[config.mk]
export PLATFORM = ihp-sg13g2
export DESIGN_NAME = fwd_hazard_unit_flat
export DESIGN_NICKNAME = d
export VERILOG_FILES = /design/src/rtl/fwd_hazard_if.sv /design/src/rtl/fwd_hazard_unit.sv /design/src/flat_wrapper.sv
export SDC_FILE = /design/constraint.sdc
export NUM_CORES = 1
export LEC_CHECK = 0
export BUFFER_PORTS_ARGS = -buffer_cell sg13g2_buf_2
export CAP_MARGIN = 0
export CORE_MARGIN = 25
export CORE_UTILIZATION = 45
export DETAILED_ROUTE_END_ITERATION = 10
export MAX_ROUTING_LAYER = Metal4
export PLACE_DENSITY = 0.89
export SETUP_SLACK_MARGIN = 0.05
export SYNTH_ARGS = -nofsm -noshare
export SYNTH_HDL_FRONTEND = slang
export SYNTH_SLANG_ARGS = --single-unit
[constraint.sdc]
create_clock -name clk -period 4.4 [get_ports clk]
set_clock_uncertainty 0.2 [all_clocks]
set_input_delay 0.88 -clock clk [delete_from_list [all_inputs] [get_ports clk]]
set_output_delay 0.88 -clock clk [all_outputs]
set_load 0.01 [all_outputs]
[src/rtl/fwd_hazard_if.sv]
// rtl/fwd_hazard_if.sv - DC/EX operand bus between the pipeline and the forwarding hazard unit
interface fwd_hazard_if #(
  parameter int WIDTH = 32,
  parameter int REGS  = 32,
  parameter int DEPTH = 3
);
  localparam int RW = $clog2(REGS);
  localparam int SW = $clog2(DEPTH + 1);

  logic                   issueValid;
  logic                   issueWrites;
  logic                   issueIsLoad;
  logic [RW-1:0]          issueRd;
  logic [RW-1:0]          rs1;
  logic [RW-1:0]          rs2;
  logic                   rs1Used;
  logic                   rs2Used;
  logic [WIDTH-1:0]       rf1;
  logic [WIDTH-1:0]       rf2;
  logic [DEPTH*WIDTH-1:0] stageResult;
  logic                   memStall;
  logic                   flush;
  logic                   stallOut;
  logic [SW-1:0]          fwd1Sel;
  logic [SW-1:0]          fwd2Sel;
  logic [WIDTH-1:0]       op1;
  logic [WIDTH-1:0]       op2;
  logic [31:0]            stallCycles;

  // pipeline side: presents the DC instruction and stage results
  modport master (
    output issueValid, issueWrites, issueIsLoad, issueRd, rs1, rs2, rs1Used, rs2Used,
           rf1, rf2, stageResult, memStall, flush,
    input  stallOut, fwd1Sel, fwd2Sel, op1, op2, stallCycles
  );

  // hazard unit side
  modport slave (
    input  issueValid, issueWrites, issueIsLoad, issueRd, rs1, rs2, rs1Used, rs2Used,
           rf1, rf2, stageResult, memStall, flush,
    output stallOut, fwd1Sel, fwd2Sel, op1, op2, stallCycles
  );
endinterface

[src/rtl/fwd_hazard_unit.sv]
// rtl/fwd_hazard_unit.sv - in-flight writer tracking with EX/MM/WB bypass; HAZ_FWD_EN enables forwarding
module fwd_hazard_unit #(
  parameter int WIDTH            = 32,
  parameter int REGS             = 32,
  parameter int DEPTH            = 3,
  parameter int LOAD_READY_STAGE = 2
) (
  input  logic        clk,
  input  logic        rst_n,
  fwd_hazard_if.slave bus
);
  localparam int RW = $clog2(REGS);
  localparam int SW = $clog2(DEPTH + 1);

  // entry k describes the instruction currently in stage k (0=EX)
  logic [DEPTH-1:0]         tab_valid;
  logic [DEPTH-1:0][RW-1:0] tab_rd;
  logic [DEPTH-1:0]         tab_load;
  logic [31:0]              stall_cnt;

  logic [RW-1:0]    src_rs   [2];
  logic             src_used [2];
  logic [WIDTH-1:0] src_rf   [2];
  logic [SW-1:0]    src_sel  [2];
  logic [WIDTH-1:0] src_op   [2];
  logic             src_haz  [2];
  logic             stall;

  assign src_rs[0]   = bus.rs1;
  assign src_rs[1]   = bus.rs2;
  assign src_used[0] = bus.rs1Used;
  assign src_used[1] = bus.rs2Used;
  assign src_rf[0]   = bus.rf1;
  assign src_rf[1]   = bus.rf2;

  // per-source lookup: youngest matching writer decides forward or hazard
  always_comb begin : lookup_comb
    logic hit;
    for (int s = 0; s < 2; s++) begin
      hit        = 1'b0;
      src_sel[s] = '0;
      src_haz[s] = 1'b0;
      src_op[s]  = (src_rs[s] == '0) ? '0 : src_rf[s];
      if (src_used[s] && (src_rs[s] != '0)) begin
        for (int k = 0; k < DEPTH; k++) begin
          if (!hit && tab_valid[k] && (tab_rd[k] == src_rs[s])) begin
            hit = 1'b1;
`ifdef HAZ_FWD_EN
            if (!tab_load[k] || (k >= LOAD_READY_STAGE)) begin
              src_sel[s] = SW'(k + 1);
              src_op[s]  = bus.stageResult[k*WIDTH +: WIDTH];
            end else begin
              src_haz[s] = 1'b1;
            end
`else
            src_haz[s] = 1'b1;
`endif
          end
        end
      end
    end
  end

`ifndef HAZ_FWD_EN
  // without forwarding, load flags and stage results never reach the outputs
  localparam int lrs_unused = LOAD_READY_STAGE;
  logic unused_fwd;
  assign unused_fwd = ^{bus.stageResult, tab_load};
`endif

  // a squashed DC instruction never stalls
  assign stall = bus.issueValid & ~bus.flush & (src_haz[0] | src_haz[1]);

  assign bus.stallOut    = stall;
  assign bus.fwd1Sel     = src_sel[0];
  assign bus.fwd2Sel     = src_sel[1];
  assign bus.op1         = src_op[0];
  assign bus.op2         = src_op[1];
  assign bus.stallCycles = stall_cnt;

  // advance the tracking table with the pipeline; stall/flush enter a bubble
  always_ff @(posedge clk or negedge rst_n) begin
    if (!rst_n) begin
      tab_valid <= '0;
      tab_rd    <= '0;
      tab_load  <= '0;
    end else if (!bus.memStall) begin
      for (int k = DEPTH - 1; k > 0; k--) begin
        tab_valid[k] <= tab_valid[k-1];
        tab_rd[k]    <= tab_rd[k-1];
        tab_load[k]  <= tab_load[k-1];
      end
      tab_valid[0] <= bus.issueValid & bus.issueWrites & (bus.issueRd != '0) & ~stall & ~bus.flush;
      tab_rd[0]    <= bus.issueRd;
      tab_load[0]  <= bus.issueIsLoad;
    end
  end

  // saturating count of stall cycles, frozen while MM is stalled
  always_ff @(posedge clk or negedge rst_n) begin
    if (!rst_n) begin
      stall_cnt <= '0;
    end else if (stall && !bus.memStall && (stall_cnt != 32'hFFFF_FFFF)) begin
      stall_cnt <= stall_cnt + 32'd1;
    end
  end
endmodule

[src/flat_wrapper.sv]
// flat-port wrapper written by rule: the top's interface ports become plain ports
module fwd_hazard_unit_flat 
#(
  parameter int WIDTH            = 32,
  parameter int REGS             = 32,
  parameter int DEPTH            = 3,
  parameter int LOAD_READY_STAGE = 2
)
  (clk, rst_n, bus_issueValid, bus_issueWrites, bus_issueIsLoad, bus_issueRd, bus_rs1, bus_rs2, bus_rs1Used, bus_rs2Used, bus_rf1, bus_rf2, bus_stageResult, bus_memStall, bus_flush, bus_stallOut, bus_fwd1Sel, bus_fwd2Sel, bus_op1, bus_op2, bus_stallCycles);
  fwd_hazard_if #(.WIDTH(WIDTH), .REGS(REGS), .DEPTH(DEPTH)) bus_i ();
  input  logic clk;
  input  logic rst_n;
  input wire logic [$bits(bus_i.issueValid)-1:0] bus_issueValid;
  input wire logic [$bits(bus_i.issueWrites)-1:0] bus_issueWrites;
  input wire logic [$bits(bus_i.issueIsLoad)-1:0] bus_issueIsLoad;
  input wire logic [$bits(bus_i.issueRd)-1:0] bus_issueRd;
  input wire logic [$bits(bus_i.rs1)-1:0] bus_rs1;
  input wire logic [$bits(bus_i.rs2)-1:0] bus_rs2;
  input wire logic [$bits(bus_i.rs1Used)-1:0] bus_rs1Used;
  input wire logic [$bits(bus_i.rs2Used)-1:0] bus_rs2Used;
  input wire logic [$bits(bus_i.rf1)-1:0] bus_rf1;
  input wire logic [$bits(bus_i.rf2)-1:0] bus_rf2;
  input wire logic [$bits(bus_i.stageResult)-1:0] bus_stageResult;
  input wire logic [$bits(bus_i.memStall)-1:0] bus_memStall;
  input wire logic [$bits(bus_i.flush)-1:0] bus_flush;
  output wire logic [$bits(bus_i.stallOut)-1:0] bus_stallOut;
  output wire logic [$bits(bus_i.fwd1Sel)-1:0] bus_fwd1Sel;
  output wire logic [$bits(bus_i.fwd2Sel)-1:0] bus_fwd2Sel;
  output wire logic [$bits(bus_i.op1)-1:0] bus_op1;
  output wire logic [$bits(bus_i.op2)-1:0] bus_op2;
  output wire logic [$bits(bus_i.stallCycles)-1:0] bus_stallCycles;
  assign bus_i.issueValid = bus_issueValid;
  assign bus_i.issueWrites = bus_issueWrites;
  assign bus_i.issueIsLoad = bus_issueIsLoad;
  assign bus_i.issueRd = bus_issueRd;
  assign bus_i.rs1 = bus_rs1;
  assign bus_i.rs2 = bus_rs2;
  assign bus_i.rs1Used = bus_rs1Used;
  assign bus_i.rs2Used = bus_rs2Used;
  assign bus_i.rf1 = bus_rf1;
  assign bus_i.rf2 = bus_rf2;
  assign bus_i.stageResult = bus_stageResult;
  assign bus_i.memStall = bus_memStall;
  assign bus_i.flush = bus_flush;
  assign bus_stallOut = bus_i.stallOut;
  assign bus_fwd1Sel = bus_i.fwd1Sel;
  assign bus_fwd2Sel = bus_i.fwd2Sel;
  assign bus_op1 = bus_i.op1;
  assign bus_op2 = bus_i.op2;
  assign bus_stallCycles = bus_i.stallCycles;
  fwd_hazard_unit #(.WIDTH(WIDTH), .REGS(REGS), .DEPTH(DEPTH), .LOAD_READY_STAGE(LOAD_READY_STAGE)) u_core (.clk(clk), .rst_n(rst_n), .bus(bus_i));
endmodule
[ihp-sg13g2_excerpts/config.mk]
# Excerpt of ihp-sg13g2/config.mk
# The design's config.mk overrides what is set with ?=.
export DONT_USE_CELLS += \
sg13g2_lgcp_1 \
sg13g2_sighold \
sg13g2_slgcp_1 \
sg13g2_dfrbp_2
export MIN_ROUTING_LAYER    ?= Metal2
export MAX_ROUTING_LAYER    ?= Metal5
[ihp-sg13g2_excerpts/tech.lef]
# Excerpt of ihp-sg13g2/lef/sg13g2_tech.lef
LAYER Metal1
  TYPE ROUTING ;
  DIRECTION HORIZONTAL ;
  PITCH 0.42 ;
  WIDTH 0.16 ;
END Metal1
LAYER Metal2
  TYPE ROUTING ;
  DIRECTION VERTICAL ;
  PITCH 0.48 ;
  WIDTH 0.20 ;
END Metal2
LAYER Metal3
  TYPE ROUTING ;
  DIRECTION HORIZONTAL ;
  PITCH 0.42 ;
  WIDTH 0.20 ;
END Metal3
LAYER Metal4
  TYPE ROUTING ;
  DIRECTION VERTICAL ;
  PITCH 0.48 ;
  WIDTH 0.20 ;
END Metal4
LAYER Metal5
  TYPE ROUTING ;
  DIRECTION HORIZONTAL ;
  PITCH 0.42 ;
  WIDTH 0.20 ;
END Metal5
# Excerpt of ihp-sg13g2/lef/sg13g2_stdcell.lef
SITE CoreSite
  CLASS CORE ;
  SIZE 0.48 BY 3.78 ;
END CoreSite
[ihp-sg13g2_excerpts/setRC.tcl]
# Excerpt of ihp-sg13g2/setRC.tcl
# kohm/um and pF/um, for estimates until the routed wires are extracted.
set_layer_rc -layer Metal2 -resistance 2.53519E-03 -capacitance 1.69121E-04
set_layer_rc -layer Metal3 -resistance 1.54329E-03 -capacitance 1.82832E-04
set_layer_rc -layer Metal4 -resistance 6.31424E-04 -capacitance 1.66454E-04
set_layer_rc -layer Metal5 -resistance 6.84051E-04 -capacitance 8.57431E-05
set_wire_rc -signal -resistance 2.07259E-03 -capacitance 1.73072E-04
set_wire_rc -clock -resistance 2.48603E-03 -capacitance 1.44812E-04
[ihp-sg13g2_excerpts/cells.lib]
/* An excerpt, not the whole library; the values are those that the flow read. Cells: for some kinds
   of gate, the type with the most total area after synthesis (run 1). It also covers part of the
   worst setup path after layout (run 1). Delay tables are given for some arcs of that path, cut to
   the rows and columns near its slews and loads. Further tables are examples, with their first few
   index points only. Other cells, attributes and tables are omitted. */
/* ihp-sg13g2/lib/sg13g2_stdcell_typ_1p20V_25C.lib */
library (sg13g2_stdcell_typ_1p20V_25C) {
  delay_model : table_lookup;
  capacitive_load_unit (1,pf);
  leakage_power_unit : "1pW";
  time_unit : "1ns";
  voltage_unit : "1V";
  nom_temperature : 25;
  nom_voltage : 1.2;
  operating_conditions (sg13g2_stdcell_typ_1p20V_25C) {
    process : 1;
    temperature : 25;
    voltage : 1.2;
  }
  lu_table_template (TIMING_DELAY_7x7ds1) {
    variable_1 : input_net_transition;
    variable_2 : total_output_net_capacitance;
  }
  power_lut_template (passive_POWER_7x1ds1) {
    variable_1 : input_transition_time;
  }
  cell (sg13g2_buf_1) {
    area : 7.2576;
    pin (X) {
      direction : "output";
      function : "A";
      max_capacitance : 0.3;
      timing () {
        related_pin : "A";
        timing_sense : positive_unate;
        timing_type : combinational;
        cell_rise (TIMING_DELAY_7x7ds1) {
          index_1 ("0.0966, 0.174, 0.3294");
          index_2 ("0.0234, 0.039, 0.0648");
          values ( \
            "0.149228, 0.192875, 0.26469", \
            "0.170779, 0.214343, 0.286279", \
            "0.202704, 0.246186, 0.317797" \
          );
        }
      }
    }
    pin (A) {
      direction : "input";
      capacitance : 0.00226339;
      rise_capacitance : 0.00229273;
      fall_capacitance : 0.00223405;
    }
  }
  cell (sg13g2_buf_2) {
    area : 9.072;
    pin (X) {
      direction : "output";
      function : "A";
      max_capacitance : 0.6;
      timing () {
        related_pin : "A";
        timing_sense : positive_unate;
        timing_type : combinational;
        cell_fall (TIMING_DELAY_7x7ds1) {
          index_1 ("0.0186, 0.0966");
          index_2 ("0.001, 0.0468");
          values ( \
            "0.0610477, 0.122568", \
            "0.0973287, 0.160149" \
          );
        }
      }
    }
    pin (A) {
      direction : "input";
      capacitance : 0.00261926;
      rise_capacitance : 0.002663;
      fall_capacitance : 0.00257552;
    }
  }
  cell (sg13g2_dfrbpq_1) {
    area : 48.9888;
    cell_leakage_power : 510.516;
    pin (Q) {
      direction : "output";
      function : "IQ";
      max_capacitance : 0.3;
    }
    pin (CLK) {
      direction : "input";
      capacitance : 0.00276968;
      rise_capacitance : 0.00296935;
      fall_capacitance : 0.00253673;
      internal_power () {
        rise_power (passive_POWER_7x1ds1) {
          index_1 ("0.0186, 0.0966");
          values ( \
            "0.0110468, 0.0106605" \
          );
        }
      }
    }
    pin (D) {
      direction : "input";
      capacitance : 0.00141962;
      rise_capacitance : 0.00140953;
      fall_capacitance : 0.00142972;
    }
    pin (RESET_B) {
      direction : "input";
      capacitance : 0.00508666;
      rise_capacitance : 0.00509659;
      fall_capacitance : 0.00507838;
    }
    ff (IQ,IQN) {
      clear : "RESET_B'";
      clocked_on : "CLK";
      next_state : "D";
    }
  }
  cell (sg13g2_mux2_1) {
    area : 18.144;
    cell_leakage_power : 246.339;
    pin (X) {
      direction : "output";
      function : "(!S*A0)+(S*A1)";
      max_capacitance : 0.3;
    }
    pin (A0) {
      direction : "input";
      capacitance : 0.00278055;
      rise_capacitance : 0.00282301;
      fall_capacitance : 0.00273808;
    }
    pin (A1) {
      direction : "input";
      capacitance : 0.00288461;
      rise_capacitance : 0.0029269;
      fall_capacitance : 0.00284232;
    }
    pin (S) {
      direction : "input";
      capacitance : 0.00505031;
      rise_capacitance : 0.00509659;
      fall_capacitance : 0.00500403;
    }
  }
  cell (sg13g2_nand3_1) {
    area : 9.072;
    cell_leakage_power : 87.1848;
    pin (Y) {
      direction : "output";
      function : "!(A*B*C)";
      max_capacitance : 0.3;
    }
    pin (A) {
      direction : "input";
      capacitance : 0.00287977;
      rise_capacitance : 0.00291574;
      fall_capacitance : 0.0028438;
    }
    pin (B) {
      direction : "input";
      capacitance : 0.00300949;
      rise_capacitance : 0.00311491;
      fall_capacitance : 0.00290407;
    }
    pin (C) {
      direction : "input";
      capacitance : 0.00297917;
      rise_capacitance : 0.00310025;
      fall_capacitance : 0.00285809;
    }
  }
  cell (sg13g2_nor2b_1) {
    area : 9.072;
    cell_leakage_power : 130.258;
    pin (Y) {
      direction : "output";
      function : "!(A+!B_N)";
      max_capacitance : 0.3;
      timing () {
        related_pin : "A";
        timing_sense : negative_unate;
        timing_type : combinational;
        cell_fall (TIMING_DELAY_7x7ds1) {
          index_1 ("0.0966, 0.174, 0.3294");
          index_2 ("0.001, 0.0234, 0.039");
          values ( \
            "0.0430792, 0.119788, 0.157283", \
            "0.0544813, 0.15415, 0.198173", \
            "0.0687593, 0.205549, 0.262289" \
          );
        }
      }
      timing () {
        related_pin : "B_N";
        timing_sense : positive_unate;
        timing_type : combinational;
        cell_rise (TIMING_DELAY_7x7ds1) {
          index_1 ("0.0966, 0.174");
          index_2 ("0.0234, 0.039, 0.0648");
          values ( \
            "0.236985, 0.327056, 0.475574", \
            "0.258726, 0.348764, 0.49739" \
          );
        }
      }
    }
    pin (A) {
      direction : "input";
      capacitance : 0.00292348;
      rise_capacitance : 0.00299738;
      fall_capacitance : 0.00284958;
    }
    pin (B_N) {
      direction : "input";
      capacitance : 0.00226593;
      rise_capacitance : 0.00229613;
      fall_capacitance : 0.00223574;
    }
  }
  cell (sg13g2_xor2_1) {
    area : 14.5152;
    cell_leakage_power : 184.817;
    pin (X) {
      direction : "output";
      function : "(A^B)";
      max_capacitance : 0.3;
    }
    pin (A) {
      direction : "input";
      capacitance : 0.00574527;
      rise_capacitance : 0.00581365;
      fall_capacitance : 0.00567688;
    }
    pin (B) {
      direction : "input";
      capacitance : 0.00513561;
      rise_capacitance : 0.00521677;
      fall_capacitance : 0.00505445;
    }
  }
}
## Yosys cells after proc, flatten, opt, wreduce, memory -nomap -nowiden

Index checks and enable logic that the tools add are counted.

- Bits of input ports: 184
- Word-level logic and storage cells: 62
- Bits in registers: 50

- Bitwise operators: 9
- Reductions and logical operators: 24
- Equality and inequality tests: 7
- Add/subtract/negate cells: 1
- Multiplexer cells: 16

Operators with widths:

| cell | number |
|---|---|
| $mux W32 | 2 |
| $add A32 B1 Y32 const B | 1 |
| $ne A32 B32 Y1 const B | 1 |
| $eq A5 B5 Y1 | 6 |
| $reduce_bool A5 Y1 | 3 |
| $logic_and A1 B1 Y1 | 14 |
| $mux W1 | 14 |
| $logic_not A5 Y1 | 2 |
| $and A1 B1 Y1 | 6 |
| $logic_not A1 Y1 | 5 |
| $not A1 Y1 | 2 |
| $or A1 B1 Y1 | 1 |

## Depth between registers and ports, before layout

Gate-level depths: netlist (run 1).

- Word-level depth: 19
- Depth in mapped cells: 9
- Mapped depth without buffers: 7

## Least setup slack after synthesis (run 1)

OpenSTA, ideal clock, no wires.

- Kind: input-to-output
- From: in bus_rs1[4]
- To: out bus_stallOut
- Data required time: 3320 ps
- Stages: 6
- Arrival time: 1533 ps
- Setup slack: 1787 ps
- Cell sequence: xor2_1 nor4_1 nand3_1 nand3_1 nand3b_1 a21oi_1

- Longest elaborated chain between the ends: 16

Ends and longest elaborated chain:

| what | RTL line | text |
|---|---|---|
| start: declaration | flat_wrapper.sv:17 | `input wire logic [$bits(bus_i.rs1)-1:0] bus_rs1;` |
| $eq A5 B5 Y1 | fwd_hazard_unit.sv:46 | `if (!hit && tab_valid[k] && (tab_rd[k] == src_rs[s])) begin` |
| $logic_and A1 B1 Y1 | fwd_hazard_unit.sv:46 |  |
| $mux W1 | fwd_hazard_unit.sv:46 |  |
| $mux W1 | fwd_hazard_unit.sv:44 | `if (src_used[s] && (src_rs[s] != '0)) begin` |
| $logic_not A1 Y1 | fwd_hazard_unit.sv:46 |  |
| $logic_and A1 B1 Y1 (2 in a row) | fwd_hazard_unit.sv:46 |  |
| $mux W1 | fwd_hazard_unit.sv:46 |  |
| $mux W1 | fwd_hazard_unit.sv:44 |  |
| $logic_not A1 Y1 | fwd_hazard_unit.sv:46 |  |
| $logic_and A1 B1 Y1 (2 in a row) | fwd_hazard_unit.sv:46 |  |
| $mux W1 | fwd_hazard_unit.sv:46 |  |
| $mux W1 * | fwd_hazard_unit.sv:44 |  |
| $or A1 B1 Y1 * | fwd_hazard_unit.sv:72 | `assign stall = bus.issueValid & ~bus.flush & (src_haz[0] \| src_haz[1]);` |
| $and A1 B1 Y1 * | fwd_hazard_unit.sv:72 |  |
| end: declaration | flat_wrapper.sv:26 | `output wire logic [$bits(bus_i.stallOut)-1:0] bus_stallOut;` |

Mark *: on every way between the ends. The rest lies on a longest branch, timed or not. The select of a mux whose other input is x is not followed.

## Worst setup path in the final report (run 1)

- From: in bus_rs2[2]
- To: out bus_op2[21]

- Longest elaborated chain between the ends: 2

Ends and longest elaborated chain:

| what | RTL line | text |
|---|---|---|
| start: declaration | flat_wrapper.sv:18 | `input wire logic [$bits(bus_i.rs2)-1:0] bus_rs2;` |
| $logic_not A5 Y1 | fwd_hazard_unit.sv:43 | `src_op[s] = (src_rs[s] == '0) ? '0 : src_rf[s];` |
| $mux W32 | fwd_hazard_unit.sv:43 |  |
| end: declaration | flat_wrapper.sv:30 | `output wire logic [$bits(bus_i.op2)-1:0] bus_op2;` |

No other way between the ends.

## Cells and area after synthesis (run 1), for the excerpt's cell types

Cells by type:

| cell type | number | total area (µm²) |
|---|---|---|
| dfrbpq_1 | 50 | 2449.4 |
| nor2b_1 | 66 | 598.8 |
| xor2_1 | 40 | 580.6 |
| mux2_1 | 20 | 362.9 |
| nand3_1 | 14 | 127.0 |
| buf_1 | 14 | 101.6 |
| buf_2 | 3 | 27.2 |
| types not in the excerpt (20) | 119 | 1224.6 |
| total | 326 | 5472.1 |

## Worst setup path after layout (run 1), arc by arc

Extracted parasitics: loads include the wires, and delays are computed at the effective capacitance, not at the whole load.

- Kind: input-to-output
- Arrival at the input port: 0.8800 ns

Arc by arc:

| cell type | timing arc | edge in and out | wire delay to the input (ns) | input slew (ns) | fanout | load capacitance (pF) | cell delay (ns) | output arrival (ns) |
|---|---|---|---|---|---|---|---|---|
| buf_2 | A to X | fall to fall | 0.0001 | 0.0001 | 4 | 0.0285 | 0.0888 | 0.9689 |
| nor4_1 | A to Y | fall to rise | 0.0006 | 0.0550 | 1 | 0.0037 | 0.1603 | 1.1298 |
| nor2b_1 | B_N to Y | rise to rise | 0.0000 | 0.1252 | 6 | 0.0264 | 0.2621 | 1.3919 |
| buf_1 | A to X | rise to rise | 0.0005 | 0.2292 | 8 | 0.0298 | 0.1998 | 1.5922 |
| buf_1 | A to X | rise to rise | 0.0004 | 0.1282 | 8 | 0.0290 | 0.1734 | 1.7660 |
| buf_1 | A to X | rise to rise | 0.0004 | 0.1243 | 8 | 0.0329 | 0.1834 | 1.9497 |
| nor2b_1 | A to Y | rise to fall | 0.0005 | 0.1402 | 1 | 0.0059 | 0.0689 | 2.0191 |
| buf_2 | A to X | fall to fall | 0.0001 | 0.0461 | 1 | 0.0149 | 0.0925 | 2.1117 |

- Arrival time: 2.1119 ns
- Data required time: 3.3200 ns
- Setup slack: 1.2081 ns

==> run_results.csv, run 1 <==
group,metric,value,unit
status,outcome,"finished, final reports clean",
critical_path,r2r-start,"u_core.bus.stallCycles[3]",
pwr,powerDensity,131,nW/um2
layout,stdcell_area,7330,um2
sta,worst_pin_slew,414,ps
global_routing,overflow,0,
clock_tree,clkTransAtPathRegs,50,ps
detailed_routing,top_layer,"Metal4",
logic_synthesis,synth_top_area_share,0.448,
clock_tree,cts_tree,"built",
sta,setup_slack,1210,ps
placement,dp_hpwl,13500,um
sta,drv_fanout,0,
critical_path,cp_data_required_time,3320,ps
min_path,min_delay_path_depth,1,
min_path,whs_endpoint,"u_core.bus.stallCycles[28]",
critical_path,cp-start-kind,"input port",
clock_tree,clk_latency,230,ps
detailed_routing,wl_per_cell,29.0,um
sta,maxSlewViolCount,0,
layout,antenna-diode-count,0,
detailed_routing,drt_wl_total,15400,um
detailed_routing,drcViolationCount,0,
placement,dp_slack,1200,ps
min_path,hp-start,"u_core.bus.stallCycles[28]",
placement,portBuffers,183,
min_path,min_path_type,"register to register",
die,fp-row-count,28,
layout,nets,710,
detailed_routing,drt-pass1-iter-count,4,
sta,finalHoldViolCount,0,
layout,drive_above_1_share,0.377,
sta,setup_violations,0,
detailed_routing,ant_nets,0,
sta,min_period_over_period,0.725,
die,dieArea,25700,um2
sta,slew_headroom,0.835,
clock_tree,cts_htree_levels,3,
pwr,leakage,311,nW
logic_synthesis,ys_ff_latch,50,
detailed_routing,wl_metal2,8710,um
die,io_pins,285,
placement,placed_cell_area,7160,um2
die,start_util,0.472,
clock_tree,hold_buffers,0,
detailed_routing,wl_metal3,6490,um
die,die_x,160,um
clock_tree,numCtsBuffers,9,
critical_path,ff2ff_setup_slack,2250,ps
clock_tree,root_buffer,"buf_4",
critical_path,worstReg2RegEnd,"u_core.bus.stallCycles[11]",
logic_synthesis,syn_avg_cell_area,16.8,um2
clock_tree,cts_resized,0,
die,core_area,11600,um2
pwr,peakVddDrop,1750,uV
logic_synthesis,synth_cell_types,27,
critical_path,crit_arrival,2110,ps
logic_synthesis,syn_area,5470,um2
sta,fin_setup_tns,0,ps
clock_tree,postCtsSetupBuffers,0,
sta,finalCriticalPeriod,3190,ps
global_routing,antenna_found_initial,0,
logic_synthesis,synthCells,326,
logic_synthesis,synth_area_leaders,"dfrbpq_1, nor2b_1, xor2_1, mux2_1, xnor2_1",
logic_synthesis,ys_warn_count,1,
global_routing,grt_max_degree,9,
global_routing,grt_pass1_wl,22700,um
critical_path,path_class,"input port to primary output",
flow_run,cap_violations,0,
detailed_routing,num_vias,2799,
clock_tree,cts_sinks,50,
global_routing,grt_pass1_vias,2999,
sta,rsz0062_at_grt,"false",
logic_synthesis,synth_top_area_cell,"dfrbpq_1",
layout,area_growth,33.9,%
detailed_routing,wl_metal4,164,um
die,die_height,160,um
critical_path,crit_fanout,8,
detailed_routing,drtIter0Drc,171,
clock_tree,cts_buffer_depth,2,
detailed_routing,via_per_inst,5.28,
die,taps,0,
global_routing,grt_usage,0.110,
critical_path,endpoint_kind,"primary output",
sta,fmax,0.313,GHz
critical_path,worstRegToRegCells,8,
layout,utilization,0.633,
placement,gp_congestion,0.790,
logic_synthesis,synth_seq_area_share,0.448,
sta,worst_hold_slack,97.5,ps
[metrics by stage]
step / std cells / power (mW)
detailed placement: 515 / 0.791
CTS: 530 / 0.966
floorplan: 329 / 0.716
global placement: 515 / 0.785
global route: 530 / 0.997
finish: 530 / 0.959
[final cells by class]
class | count | area (um2)
tie cells | 4 | 29.0
clock buffers | 9 | 131
fillers | 602 | 4260
multi-input cells | 241 | 2790
inverters | 16 | 87.1
repair buffers | 204 | 1810
flip-flops and latches | 50 | 2450
clock inverters | 6 | 32.7
[cell usage in the layout (no fill, tap or decap), types with 13 or more instances in the layout]
| cell type | count |
|---|---|
| buf_2 | 183 |
| nor2b_1 | 66 |
| dfrbpq_1 | 50 |
| xor2_1 | 40 |
| inv_1 | 22 |
| buf_1 | 21 |
| mux2_1 | 20 |
| xnor2_1 | 18 |
| nor4_1 | 14 |
| nand3_1 | 14 |
| nor2_1 | 13 |
[critical path, stage by stage]
cell,delay [ps]
buf_2,90
nor4_1,160
nor2b_1,260
buf_1,200
buf_1,170
buf_1,180
nor2b_1,70
buf_2,90
[power breakdown]
part / total [mW] / switching (mW) / internal, mW
sequential: 0.644 / 0.0178 / 0.626
clock: 0.177 / 0.0969 / 0.0795
combinational: 0.139 / 0.0587 / 0.0804
total: 0.959 / 0.173 / 0.786
[worst max-delay path by stage]
stage | endpoint | slack (ps) | cells past startpoint | start
final | bus_op2[21] | 1210 | 8 | bus_rs2[2]
after detailed placement | bus_op2[21] | 1200 | 8 | bus_rs2[2]
after CTS | bus_op2[21] | 1180 | 8 | bus_rs2[2]
after global placement | bus_op2[28] | 1190 | 8 | bus_rs2[2]
after global routing | bus_op2[23] | 1050 | 8 | bus_rs2[2]
after floorplan | bus_stallOut | 1790 | 6 | bus_rs1[4]
[cells in the mapped netlist]
master	count
o21ai_1	2
mux2_1	20
tielo	1
nor4_2	3
a22oi_1	3
a21oi_1	3
nand3_1	14
inv_1	16
and4_1	1
nor2b_1	66
buf_4	1
xor2_1	40
nand2_1	9
a21o_1	2
nor3_2	4
xnor2_1	18
nand2_2	1
or2_1	1
nand3b_1	5
nand2b_1	4
nor2_1	13
buf_2	3
nor4_1	14
nand4_1	6
dfrbpq_1	50
buf_1	14
nor3_1	12
[sequential cells by signal (all words and copies together) (netlist names)]
signal / count
u_core.tab_rd: 15
u_core.bus.stallCycles: 32
u_core.tab_valid: 3
[layer usage]
layer   up-vias  GRT usage
Metal1     1510          -
Metal2     1244      0.211
Metal3       45      0.118
Metal4        0          0
Metal5        -          -
[logic make-up (layout without fill, tap and decap cells)]
kind of cell | count (synthesis) | after routing | share of synthesized area
buf+inv | 34 | 235 | 0.0421
simple gates | 153 | 153 | 0.270
xor+xnor | 58 | 58 | 0.154
other cells | 1 | 4 | 0.00133
flops | 50 | 50 | 0.448
compound gates | 10 | 10 | 0.0189
mux | 20 | 20 | 0.0663
No activity file was read; power rests on OpenSTA's default activity.
==> inputs of run 2 (changes only) <==
--- a/config.mk
+++ b/config.mk
@@ -5,13 +5,14 @@
 export SDC_FILE = /design/constraint.sdc
 export NUM_CORES = 1
 export LEC_CHECK = 0
+export ABC_AREA = 1
 export BUFFER_PORTS_ARGS = -buffer_cell sg13g2_buf_2
 export CAP_MARGIN = 0
 export CORE_MARGIN = 25
-export CORE_UTILIZATION = 45
+export CORE_UTILIZATION = 43
 export DETAILED_ROUTE_END_ITERATION = 10
 export MAX_ROUTING_LAYER = Metal4
-export PLACE_DENSITY = 0.89
+export PLACE_DENSITY = 0.83
 export SETUP_SLACK_MARGIN = 0.05
 export SYNTH_ARGS = -nofsm -noshare
 export SYNTH_HDL_FRONTEND = slang
==> constraint.sdc (replaced) <==
create_clock -name clk -period 3.2 [get_ports clk]
set_clock_uncertainty 0.2 [all_clocks]
set_input_delay 0.64 -clock clk [delete_from_list [all_inputs] [get_ports clk]]
set_output_delay 0.64 -clock clk [all_outputs]
set_load 0.01 [all_outputs]
==> run 2 against run 1 <==
  * Clock power increased by 41%
  * Worst hold slack better by 9.0 ps
  * Synthesized cell count grew 38%
  * Count of clock-buffer cells in the layout unchanged
  * Register-to-register slack got worse by 1900 ps
  * Combinational power rose by 31%
  * Sequential power rose by 37%
  * Global-route usage decreased by 0.091 points
  * Synthesized area is 10% higher
  * Via count is 28% higher
  * Largest cell class unchanged
  * Largest power group unchanged
==> run_results.csv, run 2 <==
group,metric,value,unit
min_path,min_path_type,"register to register",
detailed_routing,drt_wl_total,17200,um
die,io_pins,285,
logic_synthesis,synth_top_area_share,0.406,
global_routing,gr-max-usage-layer,"Metal2",
die,fp-row-count,30,
logic_synthesis,synth_seq_area_share,0.406,
logic_synthesis,synthTopCellsByCount,"nand2_1, nor2b_1, dfrbpq_1",
die,core_area,13300,um2
clock_tree,numCtsBuffers,9,
clock_tree,cts_sinks,50,
critical_path,endpoint_kind,"register",
global_routing,grt_usage,0.109,
layout,antenna-diode-count,0,
logic_synthesis,ys_ff_latch,50,
layout,layout_common_cells,"buf_2, nand2_1, nor2b_1, inv_1, dfrbpq_1",
global_routing,metal3_usage,0.129,
layout,stdcell_area,7880,um2
sta,maxSlewViolCount,0,
detailed_routing,drcViolationCount,0,
placement,dp_slack,252,ps
layout,utilization,0.591,
pwr,peakVddDrop,1910,uV
critical_path,cp-start-kind,"register",
global_routing,antenna_found_initial,0,
detailed_routing,wl_per_cell,26.1,um
critical_path,path_class,"register to register",
layout,final_common_cell,"buf_2",
logic_synthesis,syn_area,6030,um2
sta,finalHoldViolCount,0,
detailed_routing,wl_metal2,8810,um
status,outcome,"finished, final reports clean",
logic_synthesis,synthFlopType,"dfrbpq_1",
detailed_routing,via_per_inst,5.40,
die,die_x,168,um
logic_synthesis,synth_cell_types,27,
critical_path,crit_arrival,2770,ps
flow_run,cap_violations,0,
clock_tree,cts_buffer_depth,2,
clock_tree,cts_resized,0,
sta,slew_headroom,0.891,
die,dieArea,28400,um2
detailed_routing,drtIter0Drc,236,
die,start_util,0.452,
critical_path,cp_data_required_time,3120,ps
critical_path,crit_fanout,8,
clock_tree,cts_htree_levels,3,
layout,nets,841,
sta,finalCriticalPeriod,2860,ps
sta,fin_setup_tns,0,ps
clock_tree,clk_latency,230,ps
logic_synthesis,synth_area_leaders,"dfrbpq_1, nor2b_1, nand2_1, nand3_1, inv_1",
sta,worst_hold_slack,107,ps
logic_synthesis,ys_warn_count,1,
sta,fmax,0.350,GHz
detailed_routing,ant_nets,0,
sta,setup_violations,0,
placement,gp_congestion,0.822,
logic_synthesis,yosysMostFrequentCell,"nand2_1",
critical_path,crit_chain,"nand2_2 -> nor3_2 -> nand4_1 -> nor3_2 -> nand4_1 -> nor3_2 -> nand4_1 -> nor3_2 -> nand4_1 -> nand2_2 -> buf_1 -> nand2_1 -> nand2_1",
logic_synthesis,synth_top_area_cell,"dfrbpq_1",
pwr,leakage,379,nW
detailed_routing,wl_metal4,291,um
placement,placed_cell_area,7710,um2
sta,drv_fanout,0,
logic_synthesis,synthCells,450,
critical_path,critPathSlowestCell,"nand4_1",
clock_tree,cts_tree,"built",
sta,min_period_over_period,0.893,
sta,worst_pin_slew,274,ps
clock_tree,clkTransAtPathRegs,50,ps
layout,area_growth,30.7,%
detailed_routing,wl_metal3,8130,um
global_routing,use_metal2,0.193,
global_routing,grt_max_degree,9,
global_routing,grt_pass1_vias,3524,
clock_tree,root_buffer,"buf_4",
clock_tree,hold_buffers,0,
layout,largest_register_ffs,32,
placement,portBuffers,183,
placement,dp_hpwl,14900,um
logic_synthesis,syn_avg_cell_area,13.4,um2
layout,drive_above_1_share,0.316,
sta,setup_slack,342,ps
global_routing,overflow,0,
pwr,powerDensity,167,nW/um2
die,taps,0,
detailed_routing,num_vias,3571,
global_routing,use_metal4,0,
global_routing,grt_pass1_wl,25400,um
sta,rsz0062_at_grt,"false",
clock_tree,postCtsSetupBuffers,0,
die,die_height,168,um
critical_path,cpPeakStageDelay,290,ps
detailed_routing,drt-pass1-iter-count,4,
-- run 2: final cells by class --
cell class / instances / area [um2]
fillers: 762 / 5460
multi-input cells: 328 / 3070
flip-flops and latches: 50 / 2450
repair buffers: 217 / 1910
inverters: 47 / 256
clock buffers: 9 / 131
clock inverters: 6 / 32.7
tie cells: 4 / 29.0
-- run 2: per-layer routing --
metal,up-vias,share of wire
Metal1,1902,-
Metal5,-,0
Metal2,1598,0.51
Metal3,71,0.47
Metal4,0,0.017
-- run 2: path summary, 6_finish.rpt --
path	start	endpoint	slack, ps	depth (start not counted)
worst max register to register	u_core.bus.stallCycles[0]	u_core.bus.stallCycles[10]	340	13
min in group asynchronous	rst_n	u_core.bus.stallCycles[20]	450	1
max in group asynchronous	rst_n	u_core.bus.stallCycles[3]	1780	3
worst min-delay path	u_core.bus.stallCycles[3]	u_core.bus.stallCycles[3]	110	2
worst min register to register	u_core.bus.stallCycles[3]	u_core.bus.stallCycles[3]	110	2
worst max-delay path	u_core.bus.stallCycles[0]	u_core.bus.stallCycles[10]	340	13
-- run 2: through the flow --
stage	power (mW)	instances
after global routing	1.36	661
after global placement	1.07	645
final	1.32	661
after CTS	1.32	660
after floorplan	0.973	453
after detailed placement	1.08	645
-- run 2: logic make-up (layout without fill, tap and decap cells) --
kind of cell	count (synthesis)	in the layout	synth area share
flops	50	50	0.406
buf+inv	71	279	0.0828
compound gates	50	50	0.0836
mux	1	1	0.00301
other cells	1	4	0.00120
xor+xnor	26	26	0.0626
simple gates	251	251	0.361
-- run 2: power by group --
part           total (mW)  switching, mW  internal, mW
combinational       0.182         0.0908        0.0908
sequential          0.884         0.0183         0.866
clock               0.249          0.140         0.109
-- run 2: critical path: cells and delay by family (launching register included) --
family	cells	cell delay (ps)
DFF	1	260
buffers and inverters	1	230
and+or+nand+nor	12	2050
==> inputs of run 3 (changes only) <==
--- a/config.mk
+++ b/config.mk
@@ -12,7 +12,7 @@
 export CORE_UTILIZATION = 43
 export DETAILED_ROUTE_END_ITERATION = 10
 export MAX_ROUTING_LAYER = Metal4
-export PLACE_DENSITY = 0.83
+export PLACE_DENSITY = 0.87
 export SETUP_SLACK_MARGIN = 0.05
 export SYNTH_ARGS = -nofsm -noshare
 export SYNTH_HDL_FRONTEND = slang
==> run 3 against run 2 <==
  * Worst hold slack improved by 1.7 ps
  * Register-to-register slack gained 30 ps
  * Sequential power about the same
  * Non-clock buffer count rose by 4
==> run_results.csv, run 3 (synthesis gave the netlist of run 2 again) <==
group,metric,value,unit
global_routing,grt_max_degree,9,
placement,dp_hpwl,15200,um
die,io_pins,285,
sta,slew_headroom,0.888,
flow_run,cap_violations,0,
clock_tree,clkTransAtPathRegs,50,ps
die,dieArea,28400,um2
placement,portBuffers,183,
detailed_routing,num_vias,3633,
global_routing,grt_pass1_wl,25700,um
clock_tree,cts_tree,"built",
layout,largest_register_ffs,32,
sta,rsz0062_at_grt,"false",
clock_tree,cts_resized,0,
critical_path,cpPeakStageDelay,290,ps
sta,min_period_over_period,0.882,
sta,fin_setup_tns,0,ps
global_routing,grt_pass1_vias,3558,
sta,drv_fanout,0,
die,start_util,0.452,
die,fp-row-count,30,
pwr,p_clk_frac,0.192,
pwr,p_sw_frac,0.193,
die,taps,0,
sta,worst_hold_slack,108,ps
pwr,p_total,1.32,mW
min_path,hp-start,"u_core.bus.stallCycles[3]",
layout,antenna-diode-count,0,
pwr,power_frac_comb,0.138,
detailed_routing,drcViolationCount,0,
layout,final_common_cell,"buf_2",
global_routing,antenna_found_initial,0,
pwr,p_seq_frac,0.669,
clock_tree,numCtsBuffers,9,
layout,nets,845,
clock_tree,postCtsSetupBuffers,0,
sta,fmax,0.354,GHz
layout,layout_common_cells,"buf_2, nand2_1, nor2b_1, inv_1, dfrbpq_1",
sta,finalHoldViolCount,0,
critical_path,critPathSlowestCell,"nand4_1",
clock_tree,root_buffer,"buf_4",
global_routing,grt_usage,0.111,
critical_path,cp_data_required_time,3120,ps
status,outcome,"finished, final reports clean",
sta,worst_pin_slew,280,ps
placement,placed_cell_area,7750,um2
pwr,leakage,385,nW
layout,area_growth,31.2,%
pwr,peakVddDrop,2370,uV
detailed_routing,drt_wl_total,17600,um
pwr,power.internal,1.07,mW
die,die_x,168,um
min_path,min_path_type,"register to register",
layout,ff_latch_area,2450,um2
critical_path,crit_fanout,8,
detailed_routing,via_per_inst,5.46,
detailed_routing,ant_nets,0,
critical_path,cp-start-kind,"register",
sta,finalCriticalPeriod,2820,ps
layout,multiInputGateArea,3070,um2
layout,drive_above_1_share,0.314,
layout,nFillCells,728,
detailed_routing,drt-pass1-iter-count,4,
detailed_routing,wl_per_cell,26.4,um
critical_path,crit_chain,"nand2_2 -> nor3_2 -> nand4_1 -> nor3_2 -> nand4_1 -> nor3_2 -> nand4_1 -> nor3_2 -> nand4_1 -> buf_1 -> buf_1 -> buf_1 -> nand3_1 -> nand2_1",
critical_path,critPathLaunch,"u_core.bus.stallCycles[0]",
placement,gp_congestion,0.797,
critical_path,endpoint_kind,"register",
global_routing,overflow,0,
die,core_area,13300,um2
layout,stdcell_area,7910,um2
clock_tree,clk_latency,230,ps
critical_path,path_class,"register to register",
sta,maxSlewViolCount,0,
clock_tree,cts_htree_levels,3,
clock_tree,cts_buffer_depth,2,
clock_tree,cts_sinks,50,
critical_path,crit_arrival,2750,ps
sta,setup_violations,0,
detailed_routing,drtIter0Drc,271,
pwr,netSwitchingPower,0.256,mW
pwr,powerDensity,167,nW/um2
critical_path,r2r-start,"u_core.bus.stallCycles[0]",
clock_tree,hold_buffers,0,
die,die_height,168,um
==> run 3: changes by cell type in the layout (fill, tap and decap cells not counted), sizes merged <==
cell,change
buf,+4
==> run 3: final cells by class <==
cell class                      count  share of cell area
Clock buffer                        9              0.0165
Inverter                           47              0.0323
Clock inverter                      6             0.00413
Timing Repair Buffer              221               0.245
Multi-Input combinational cell    328               0.389
Tie cell                            4             0.00367
Sequential cell                    50               0.310
==> run 3: critical path: cells and delay by family, from the launching register on <==
kind | cells | cell delay, ps
flip-flops | 1 | 260
buffers and inverters | 3 | 520
AND/OR/NAND/NOR | 11 | 1740
==> run 3: metrics by stage <==
stage	utilization	instances	setup slack [ps]
6_report	0.593	665	377
5_1_grt	0.593	665	101
4_1_cts	0.593	665	369
3_5_place_dp	0.581	650	395
3_3_place_gp	0.581	650	516
2_1_floorplan	-	453	816
==> run 3: worst paths after layout <==
| path | to | slack [ps] | depth (start not counted) |
|---|---|---|---|
| max | u_core.bus.stallCycles[5] | 380 | 14 |
| min reg2reg | u_core.bus.stallCycles[3] | 110 | 2 |
| min | u_core.bus.stallCycles[3] | 110 | 2 |
| max in group asynchronous | u_core.bus.stallCycles[3] | 1720 | 4 |
| min in group asynchronous | u_core.tab_rd[8] | 440 | 1 |
| max reg2reg | u_core.bus.stallCycles[5] | 380 | 14 |
==> run 3: metal layers <==
| layer | GRT usage | wire length (um) |
|---|---|---|
| Metal3 | 0.126 | 7800 |
| Metal4 | 0 | 535 |
| Metal5 | - | 0 |
| Metal2 | 0.202 | 9220 |
==> run 3: power groups by stage <==
stage	registers [mW]	logic [mW]	clock network, mW
final	0.885	0.183	0.254
after CTS	0.885	0.182	0.260
after global routing	0.887	0.199	0.285
after detailed placement	0.897	0.181	0
after global placement	0.896	0.175	0
after floorplan	0.891	0.0814	0
